$ cat src/rtl/hex_disp_pkg.sv
// Shared constants and the page-state type for the hex display front end.
package hex_disp_pkg;

  localparam logic PAGE_LO = 1'b0;
  localparam logic PAGE_HI = 1'b1;

  localparam int unsigned HEX_DIGITS  = 6;
  localparam int unsigned DISP_BITS   = 24;
  localparam int unsigned HI_BYTE_MSB = 31;
  localparam int unsigned HI_BYTE_LSB = 24;

  typedef enum logic {
    StLo = PAGE_LO,
    StHi = PAGE_HI
  } page_e;

endpackage

$ cat src/rtl/tick_counter.sv
// Free-running modulo-MAX counter with enable, synchronous clear and terminal flag.
module tick_counter #(
  parameter int unsigned MAX = 4
) (
  input  logic                   i_clk,
  input  logic                   i_rst,
  input  logic                   i_en,
  input  logic                   i_clr,
  output logic [$clog2(MAX)-1:0] o_count,
  output logic                   o_term
);

  localparam int unsigned W = $clog2(MAX);

  logic [W-1:0] r_count;

  assign o_count = r_count;
  assign o_term  = (r_count == W'(MAX - 1));

  always_ff @(posedge i_clk) begin
    if (i_rst || i_clr) begin
      r_count <= '0;
    end else if (i_en) begin
      r_count <= o_term ? '0 : r_count + W'(1);
    end
  end

endmodule

$ cat src/rtl/hex_page_ctrl.sv
// Source selector, periodic snapshot and low/high-byte paging for the six-digit hex display.
module hex_page_ctrl
  import hex_disp_pkg::*;
#(
  parameter int unsigned NUM_SRC        = 4,
  parameter int unsigned REFRESH_CYCLES = 5000000,
  parameter int unsigned DWELL_CYCLES   = 50000000
) (
  input  logic                       i_clk,
  input  logic                       i_rst,
  input  logic [NUM_SRC*32-1:0]      i_src_vals,
  input  logic                       i_next_btn,
  input  logic                       i_freeze,
  output logic [31:0]                o_disp_val,
  output logic                       o_page_hi,
  output logic [$clog2(NUM_SRC)-1:0] o_src_idx
);

  localparam int unsigned IDX_W = $clog2(NUM_SRC);
  localparam int unsigned REF_W = $clog2(REFRESH_CYCLES);
  localparam int unsigned DWL_W = $clog2(DWELL_CYCLES);

  page_e            r_page;
  logic [IDX_W-1:0] r_src_idx;
  logic [31:0]      r_snap;
  logic             r_btn_q;
  logic             r_reload_pend;

  logic             w_rise;
  logic             w_load;
  logic             w_paging;
  logic             w_refresh_term;
  logic             w_dwell_term;
  logic [REF_W-1:0] w_refresh_cnt;
  logic [DWL_W-1:0] w_dwell_cnt;
  logic [31:0]      w_src_sel;
  logic             w_unused_cnt;

  assign w_rise       = i_next_btn & ~r_btn_q;
  assign w_load       = (w_refresh_term | r_reload_pend) & ~i_freeze;
  assign w_paging     = (r_snap[HI_BYTE_MSB:HI_BYTE_LSB] != '0);
  assign w_unused_cnt = ^{w_refresh_cnt, w_dwell_cnt};

  always_comb begin
    w_src_sel = '0;
    for (int i = 0; i < NUM_SRC; i++) begin
      if (r_src_idx == IDX_W'(i)) w_src_sel = i_src_vals[32*i +: 32];
    end
  end

  tick_counter #(.MAX(REFRESH_CYCLES)) u_refresh (
    .i_clk   (i_clk),
    .i_rst   (i_rst),
    .i_en    (1'b1),
    .i_clr   (1'b0),
    .o_count (w_refresh_cnt),
    .o_term  (w_refresh_term)
  );

  tick_counter #(.MAX(DWELL_CYCLES)) u_dwell (
    .i_clk   (i_clk),
    .i_rst   (i_rst),
    .i_en    (w_paging & ~i_freeze),
    .i_clr   (w_rise | ~w_paging),
    .o_count (w_dwell_cnt),
    .o_term  (w_dwell_term)
  );

  always_ff @(posedge i_clk) begin
    if (i_rst) begin
      r_src_idx     <= '0;
      r_snap        <= '0;
      r_page        <= StLo;
      r_btn_q       <= 1'b0;
      r_reload_pend <= 1'b1;
    end else begin
      r_btn_q <= i_next_btn;
      if (w_load) begin
        r_snap        <= w_src_sel;
        r_reload_pend <= 1'b0;
      end
      // A rise after a same-cycle load re-arms the reload so the new source follows next cycle.
      if (w_rise) begin
        r_src_idx     <= (r_src_idx == IDX_W'(NUM_SRC - 1)) ? '0 : r_src_idx + IDX_W'(1);
        r_reload_pend <= 1'b1;
        r_page        <= StLo;
      end else if (!w_paging) begin
        r_page <= StLo;
      end else if (!i_freeze && w_dwell_term) begin
        r_page <= (r_page == StLo) ? StHi : StLo;
      end
    end
  end

  always_comb begin
    if (r_page == StHi) o_disp_val = {24'h000000, r_snap[HI_BYTE_MSB:HI_BYTE_LSB]};
    else                o_disp_val = {8'h00, r_snap[DISP_BITS-1:0]};
  end

  assign o_page_hi = (r_page == StHi);
  assign o_src_idx = r_src_idx;

endmodule

$ cat config.mk
export PLATFORM = ihp-sg13g2
export DESIGN_NAME = hex_page_ctrl
export DESIGN_NICKNAME = d
export VERILOG_FILES = /design/src/rtl/hex_disp_pkg.sv /design/src/rtl/tick_counter.sv /design/src/rtl/hex_page_ctrl.sv
export SDC_FILE = /design/constraint.sdc
export NUM_CORES = 1
export LEC_CHECK = 0
export CAP_MARGIN = 0
export CORE_MARGIN = 24
export CORE_UTILIZATION = 60
export CTS_CLUSTER_SIZE = 4
export DETAILED_ROUTE_END_ITERATION = 10
export DONT_BUFFER_PORTS = 1
export PLACE_DENSITY_LB_ADDON = 0.1
export SLEW_MARGIN = 10
export SYNTH_ARGS = -nofsm -noshare
export SYNTH_HDL_FRONTEND = slang
export SYNTH_SLANG_ARGS = --single-unit
$ cat constraint.sdc
create_clock -name i_clk -period 1.5 [get_ports i_clk]
set_input_delay 0.075 -clock i_clk [delete_from_list [all_inputs] [get_ports i_clk]]
set_output_delay 0.075 -clock i_clk [all_outputs]
set_load 0.1 [all_outputs]
==> summary.txt, run 1 <==
Run status
  • Outcome: complete, but fails checks
  • Failing checks: max-fanout violations

Finish
  • Share of cells above drive strength 1: 0.0661
  • Number of nets in the final layout: 790
  • Layout area overhead: 14.5%
  • Antenna Cells: 0

Floorplan
  • Die width: 175 um
  • Die Y: 175 um
  • Die ar.: 30,600 sq um
  • I/O pin cnt: 167
  • Starting Density: 0.629
  • Tapcells: 0
  • Site Rows: 32
  • Core ar.: 15,300 sq um

Yosys
  • Warnings from Yosys: 1
  • Top-area cell type share of the netlist area: 0.437
  • Most common cell in the synthesized netlist: dfrbpq_1
  • Synth Cell Area: 9650 sq um
  • Syn Inst Count: 521
  • Register area share after synthesis: 0.437
  • Syn Area/Cell: 18.5 sq um
  • Most used DFF post-synth: dfrbpq_1
  • Post-synth top area cell: dfrbpq_1
  • Top post-synthesis cells by area: dfrbpq_1, mux4_1, mux2_1
  • Synth Register Bits: 86
  • Synth cell types: 33
  • Synth cell count leaders: dfrbpq_1, nor2b_1, nor2_1

Place
  • Post-Place Setup Slack: 0.0968 ns
  • Port-buffer cells: 0
  • Hpwl dp: 14.8 mm
  • RePlAce Congestion: 0.664

Clocking
  • Post-CTS Setup Inserts: 0
  • Clock Latency Late Sink: 0.34 ns
  • Root Buffer: buf_4
  • CTS max path bufs: 2
  • CTS tree: built
  • H-tree depth: 4
  • Clock sinks: 86
  • CTS buffer count: 17
  • Clock transition at the registers of the reported paths: 0.03 ns

GRT
  • Total global routing overflow: 0
  • Global-route usage over all layers: 0.0784
  • Initial antenna violation count: 0
  • Vias in the first global route: 4,050
  • First-pass GRT wire length: 27.4 mm
  • Largest net degree at the start of global routing: 64

Power and ir drop
  • Sequential Power Share: 0.588
  • Power Density: 500 nW/um^2
  • Comb pwr share: 0.159
  • Sw Share: 0.199
  • Clk pwr share: 0.253
  • Leakage: 334 nW
  • Pint: 4.43 mW
  • Worst VDD drop: 8.42 mV
  • Switch Pwr: 1.10 mW

Critical path
  • Crit Path Max Fanout: 8
  • Startpoint types: flop
  • Worst Path Class, Setup: flop to flop
  • Crit end category: flop
  • Arrival @ worst endpoint: 1.59 ns
  • Worst Path Required: 1.71 ns

Timing
  • Fin. Hold Viols: 0
  • Worst slew pin tran: 0.451 ns
  • Final min period: 1.38 ns
  • Max Clk Rate: 725 MHz
  • Slew margin rel.: 0.820
  • Setup WS post-layout: 0.121 ns
  • Pins over their fanout limit: 1
  • RSZ-0062 raised after global routing: false
  • Clock Skews: 0.00329 ns
  • Final setup violation count: 0
  • Final TNS setup: 0 ns
  • Pins Over Slew Limit: 0
  • Final worst-path cycle share: 0.920

Worst hold path
  • Min-delay worst type: input pin to flop

Route
  • DR vias/cell: 5.74
  • DRT Pass-1 Iters: 4
  • Detailed Route Iter0 Violations: 141
  • DRC: 0
  • DR WL/cell: 27.6 um
  • Final ANT Viol Nets: 0
  • Final wirelength: 18.4 mm
  • Via count: 3,823

Flow run
  • Max-Cap Viols: 0
-- per-layer routing --
layer,up-vias,track usage,routed length (um)
Metal3,53,0.136,8970
Metal1,2082,-,-
Metal5,-,0,0
Metal2,1688,0.182,9140
Metal4,0,0,265
-- placed cells by master (no fill, tap or decap), types with 11 or more instances in the layout --
cell,synthesis,routed
nor2b_1,84,84
buf_2,13,21
mux2_1,42,42
xor2_1,30,30
nor2_1,52,52
nand4_1,15,15
mux4_1,32,32
nand2_1,22,22
nand3_1,21,21
tiehi,1,86
buf_1,31,40
xnor2_1,11,11
dfrbpq_1,86,86
inv_1,12,22
buf_8,1,17
-- worst max-delay path, cell delays in order (launching register included) --
cell and delay, ns:
dfrbpq_1 0.19, nor4_1 0.33, nand2_1 0.23, nand2_1 0.20, a21o_1 0.22, nor2_1 0.08
-- power groups by stage --
stage / combinational (mW) / sequential, mW / clock, mW
after floorplan: 0.740 / 3.28 / 0
after global placement: 0.830 / 3.28 / 0
after detailed placement: 0.837 / 3.28 / 0
after CTS: 0.871 / 3.25 / 1.43
after global routing: 0.930 / 3.26 / 1.53
final: 0.877 / 3.25 / 1.40
-- path summary, 6_finish.rpt --
path | from | end | slack, ns | cells after the start
hold reg to reg | u_refresh.o_count[0] | u_refresh.o_count[0] | 0.32 | 1
setup / recovery | r_snap[28] | u_dwell.o_count[14] | 0.12 | 5
hold / removal | i_rst | u_dwell.o_count[21] | 0.01 | 3
setup reg to reg | r_snap[28] | u_dwell.o_count[14] | 0.12 | 5
-- state kept, by name, summed over array words and instances (netlist names) --
signal and cells:
o_page_hi 1, o_src_idx 2, r_btn_q 1, r_reload_pend 1, r_snap 32, u_dwell.o_count 26
u_refresh.o_count 23
-- per-stage QoR --
stage / total power [mW] / hold WS, ns / cell area (sq um) / util / cells
finish: 5.53 / 0.0131 / 11000 / 0.721 / 666
global route: 5.71 / 0.00405 / 11000 / 0.721 / 666
CTS: 5.55 / 0.00906 / 11000 / 0.715 / 654
detailed placement: 4.12 / 0.173 / 10300 / 0.675 / 617
global placement: 4.11 / 0.172 / 10300 / 0.675 / 617
floorplan: 4.02 / 0.165 / 10300 / - / 613
-- cell type report --
cell class | instances | area [sq um]
clock buffers | 17 | 392
inverters | 12 | 65.3
flip-flops and latches | 86 | 4210
repair buffers | 74 | 697
tie cells | 94 | 682
multi-input cells | 373 | 4940
fillers | 662 | 4280
clock inverters | 10 | 54.4
-- cell families after synthesis --
logic type,synth area share
AO/OA/AOI/OAI,0.0237
flip-flops,0.437
XOR/XNOR,0.0617
buffers and inverters,0.0493
AND/OR/NAND/NOR,0.222
multiplexers,0.205
other,0.00150
-- what timing repair did --
action,4_1_cts,5_1_grt
hold buffers,10,0
setup endpoints to repair,0,2
gates resized for setup,0,1
hold endpoints to repair,39,0
Note: power is estimated with default switching activity, not from simulation.
==> inputs of run 2 (changes only) <==
--- a/config.mk
+++ b/config.mk
@@ -12,6 +12,7 @@
 export DETAILED_ROUTE_END_ITERATION = 10
 export DONT_BUFFER_PORTS = 1
 export PLACE_DENSITY_LB_ADDON = 0.1
+export RECOVER_POWER = 50
 export SLEW_MARGIN = 10
 export SYNTH_ARGS = -nofsm -noshare
 export SYNTH_HDL_FRONTEND = slang
==> summary.txt, run 2 (synthesis gave the netlist of run 1 again) <==
Clocking
  • Clock Latency Late Sink: 0.33 ns (about the same)
  • CTS max path bufs: 2 (unchanged)
  • Clock transition at the registers of the reported paths: 0.03 ns (about the same)
  • CTS buffer count: 17 (unchanged)
  • Clock sinks: 86 (unchanged)
  • H-tree depth: 4 (unchanged)
  • CTS tree: built
  • Post-CTS Setup Inserts: 0 (unchanged)
  • Root Buffer: buf_4

Floorplan
  • Die ar.: 30,600 sq um (unchanged)
  • Core ar.: 15,300 sq um (unchanged)
  • Starting Density: 0.629 (unchanged)
  • Site Rows: 32 (unchanged)
  • Die width: 175 um (unchanged)
  • Tapcells: 0 (unchanged)
  • Die Y: 175 um (unchanged)
  • I/O pin cnt: 167 (unchanged)

Critical path
  • Setup crit start: r_snap[28]
  • Crit end category: flop
  • R2R Setup Slk: 0.12 ns (about the same)
  • Critical path buffers and inverters: 0 (unchanged)
  • CP cell instances: nor4_1 -> nand2_1 -> nand2_1 -> a21o_1 -> nor2_1
  • Arrival @ worst endpoint: 1.59 ns (about the same)
  • Worst Path Required: 1.71 ns (about the same)
  • R2r endpoint: u_dwell.o_count[14]
  • Top Family by Delay on Critical Path: simple AND/OR/NAND/NOR gates
  • Crit Path Max Fanout: 8 (unchanged)
  • Worst Setup EP: u_dwell.o_count[14]
  • Critical Path Most Common Cell: nand2_1
  • Worst path max stage delay: 0.33 ns (about the same)
  • Worst Path Class, Setup: flop to flop
  • Critical-path top delay cell: nor4_1
  • Reg2Reg Launch Point: r_snap[28]
  • Startpoint types: flop
  • Critical path depth: 5 (unchanged)
  • R2R cell count: 5 (unchanged)

Finish
  • Share of cells above drive strength 1: 0.0465 (-0.0195)
  • Number of nets in the final layout: 790 (unchanged)
  • Max reg flops: 32 (unchanged)
  • Post-Route Utilization: 0.718 (-0.00284)
  • Layout area overhead: 14.1%
  • Reg with most FFs: r_snap
  • Post-route insts no fill: 666 (unchanged)
  • Commonest cells after routing, fill and taps aside: dfrbpq_1, tiehi, nor2b_1
  • Antenna Cells: 0 (unchanged)

Timing
  • Pins over their fanout limit: 1 (unchanged)
  • Slew margin rel.: 0.818 (-0.00203)
  • Final TNS setup: 0 ns (unchanged)
  • Final setup violation count: 0 (unchanged)
  • Pins Over Slew Limit: 0 (unchanged)
  • Hold slack: 0.0155 ns (+0.00243 ns)
  • Final worst-path cycle share: 0.921 (+0.00182)
  • Worst slew pin tran: 0.457 ns (+0.00510 ns)
  • Final min period: 1.38 ns (+0.00272 ns)
  • Setup WS post-layout: 0.118 ns (-0.00272 ns)
  • Clock Skews: 0.00334 ns (+0.0000483 ns)
  • Fin. Hold Viols: 0 (unchanged)
  • RSZ-0062 raised after global routing: false
  • Max Clk Rate: 724 MHz (-0.20%)

Place
  • Hpwl dp: 14.8 mm (unchanged)
  • RePlAce Congestion: 0.664 (unchanged)
  • Cells after DPL: 617 (unchanged)
  • Post-Place Setup Slack: 0.0968 ns (unchanged)
  • Port-buffer cells: 0 (unchanged)

Route
  • DR WL/cell: 27.5 um (-0.24%)
  • Final ANT Viol Nets: 0 (unchanged)
  • Via count: 3,817 (-0.16%)
  • Detailed Route Iter0 Violations: 152 (+7.8%)
  • DRT Pass-1 Iters: 4 (unchanged)
  • DRC: 0 (unchanged)
  • Final wirelength: 18.3 mm (-0.24%)
  • WL Metal4: 266 um (+0.38%)
  • WL Metal3: 8.97 mm (unchanged)
  • Metal2 WL: 9.10 mm (-0.49%)
  • DR vias/cell: 5.73 (-0.16%)

Run status
  • Failing checks: max-fanout violations
  • Outcome: complete, but fails checks

Power and ir drop
  • Worst VDD drop: 8.38 mV (-0.48%)
  • Power Density: 501 nW/um^2 (+0.19%)
  • Leakage: 336 nW (+0.52%)

GRT
  • Largest net degree at the start of global routing: 64 (unchanged)
  • Global-route usage over all layers: 0.0784 (unchanged)
  • Vias in the first global route: 4,050 (unchanged)
  • Initial antenna violation count: 0 (unchanged)
  • First-pass GRT wire length: 27.4 mm (unchanged)
  • Total global routing overflow: 0 (unchanged)

Worst hold path
  • Min-delay worst type: input pin to flop

Flow run
  • Max-Cap Viols: 0 (unchanged)
run 2: changes by cell type in the layout (fill, tap and decap cells not counted):
cell   before  now
buf_1      40   53
buf_2      21   10
buf_4       3    2
buf_8      17   16
run 2: through the flow:
stage               area [sq um]  power, mW
finish                     11000       5.51
global route               11000       5.70
CTS                        11000       5.55
detailed placement         10300       4.12
global placement           10300       4.11
floorplan                  10300       4.02
run 2: cell type report:
class / instances / area (sq um)
Sequential cell: 86 / 4210
Tie cell: 94 / 682
Timing Repair Buffer: 74 / 653
Fill cell: 663 / 4320
Clock inverter: 10 / 54.4
Multi-Input combinational cell: 373 / 4940
Clock buffer: 17 / 392
Inverter: 12 / 65.3
run 2: worst min-delay path by stage:
stage / startpoint / end / slack [ns] / depth (start not counted)
after global routing: i_rst / u_dwell.o_count[21] / 0.004 / 3
after detailed placement: i_next_btn / r_btn_q / 0.17 / 1
after global placement: i_next_btn / r_btn_q / 0.17 / 1
after CTS: i_rst / u_dwell.o_count[21] / 0.009 / 3
final: i_rst / u_dwell.o_count[21] / 0.02 / 3
after floorplan: i_next_btn / r_btn_q / 0.17 / 1
run 2: repair_timing:
| item | in CTS | in global routing |
|---|---|---|
| hold buffers | 10 | 0 |
| resized for setup | 0 | 1 |
| hold endpoints to repair | 39 | 0 |
| endpoints found under the setup margin | 0 | 2 |
run 2: worst min-delay path, delay by kind of cell:
family             cells  cell delay [ns]
AOI/OAI and AO/OA      1             0.06
and+or+nand+nor        2             0.17
run 2: power breakdown:
group          internal, mW  switching, mW  total [mW]
Clock                 0.824          0.574        1.40
Sequential             3.21         0.0349        3.25
Combinational         0.377          0.490       0.866
Total                  4.42           1.10        5.51
run 2: metal layers:
layer   global-route usage  vias up  share of wire
Metal5                   0        -              0
Metal4                   0        0          0.015
Metal3               0.136       47           0.49
Metal2               0.182     1687           0.50
Metal1                   -     2083              -
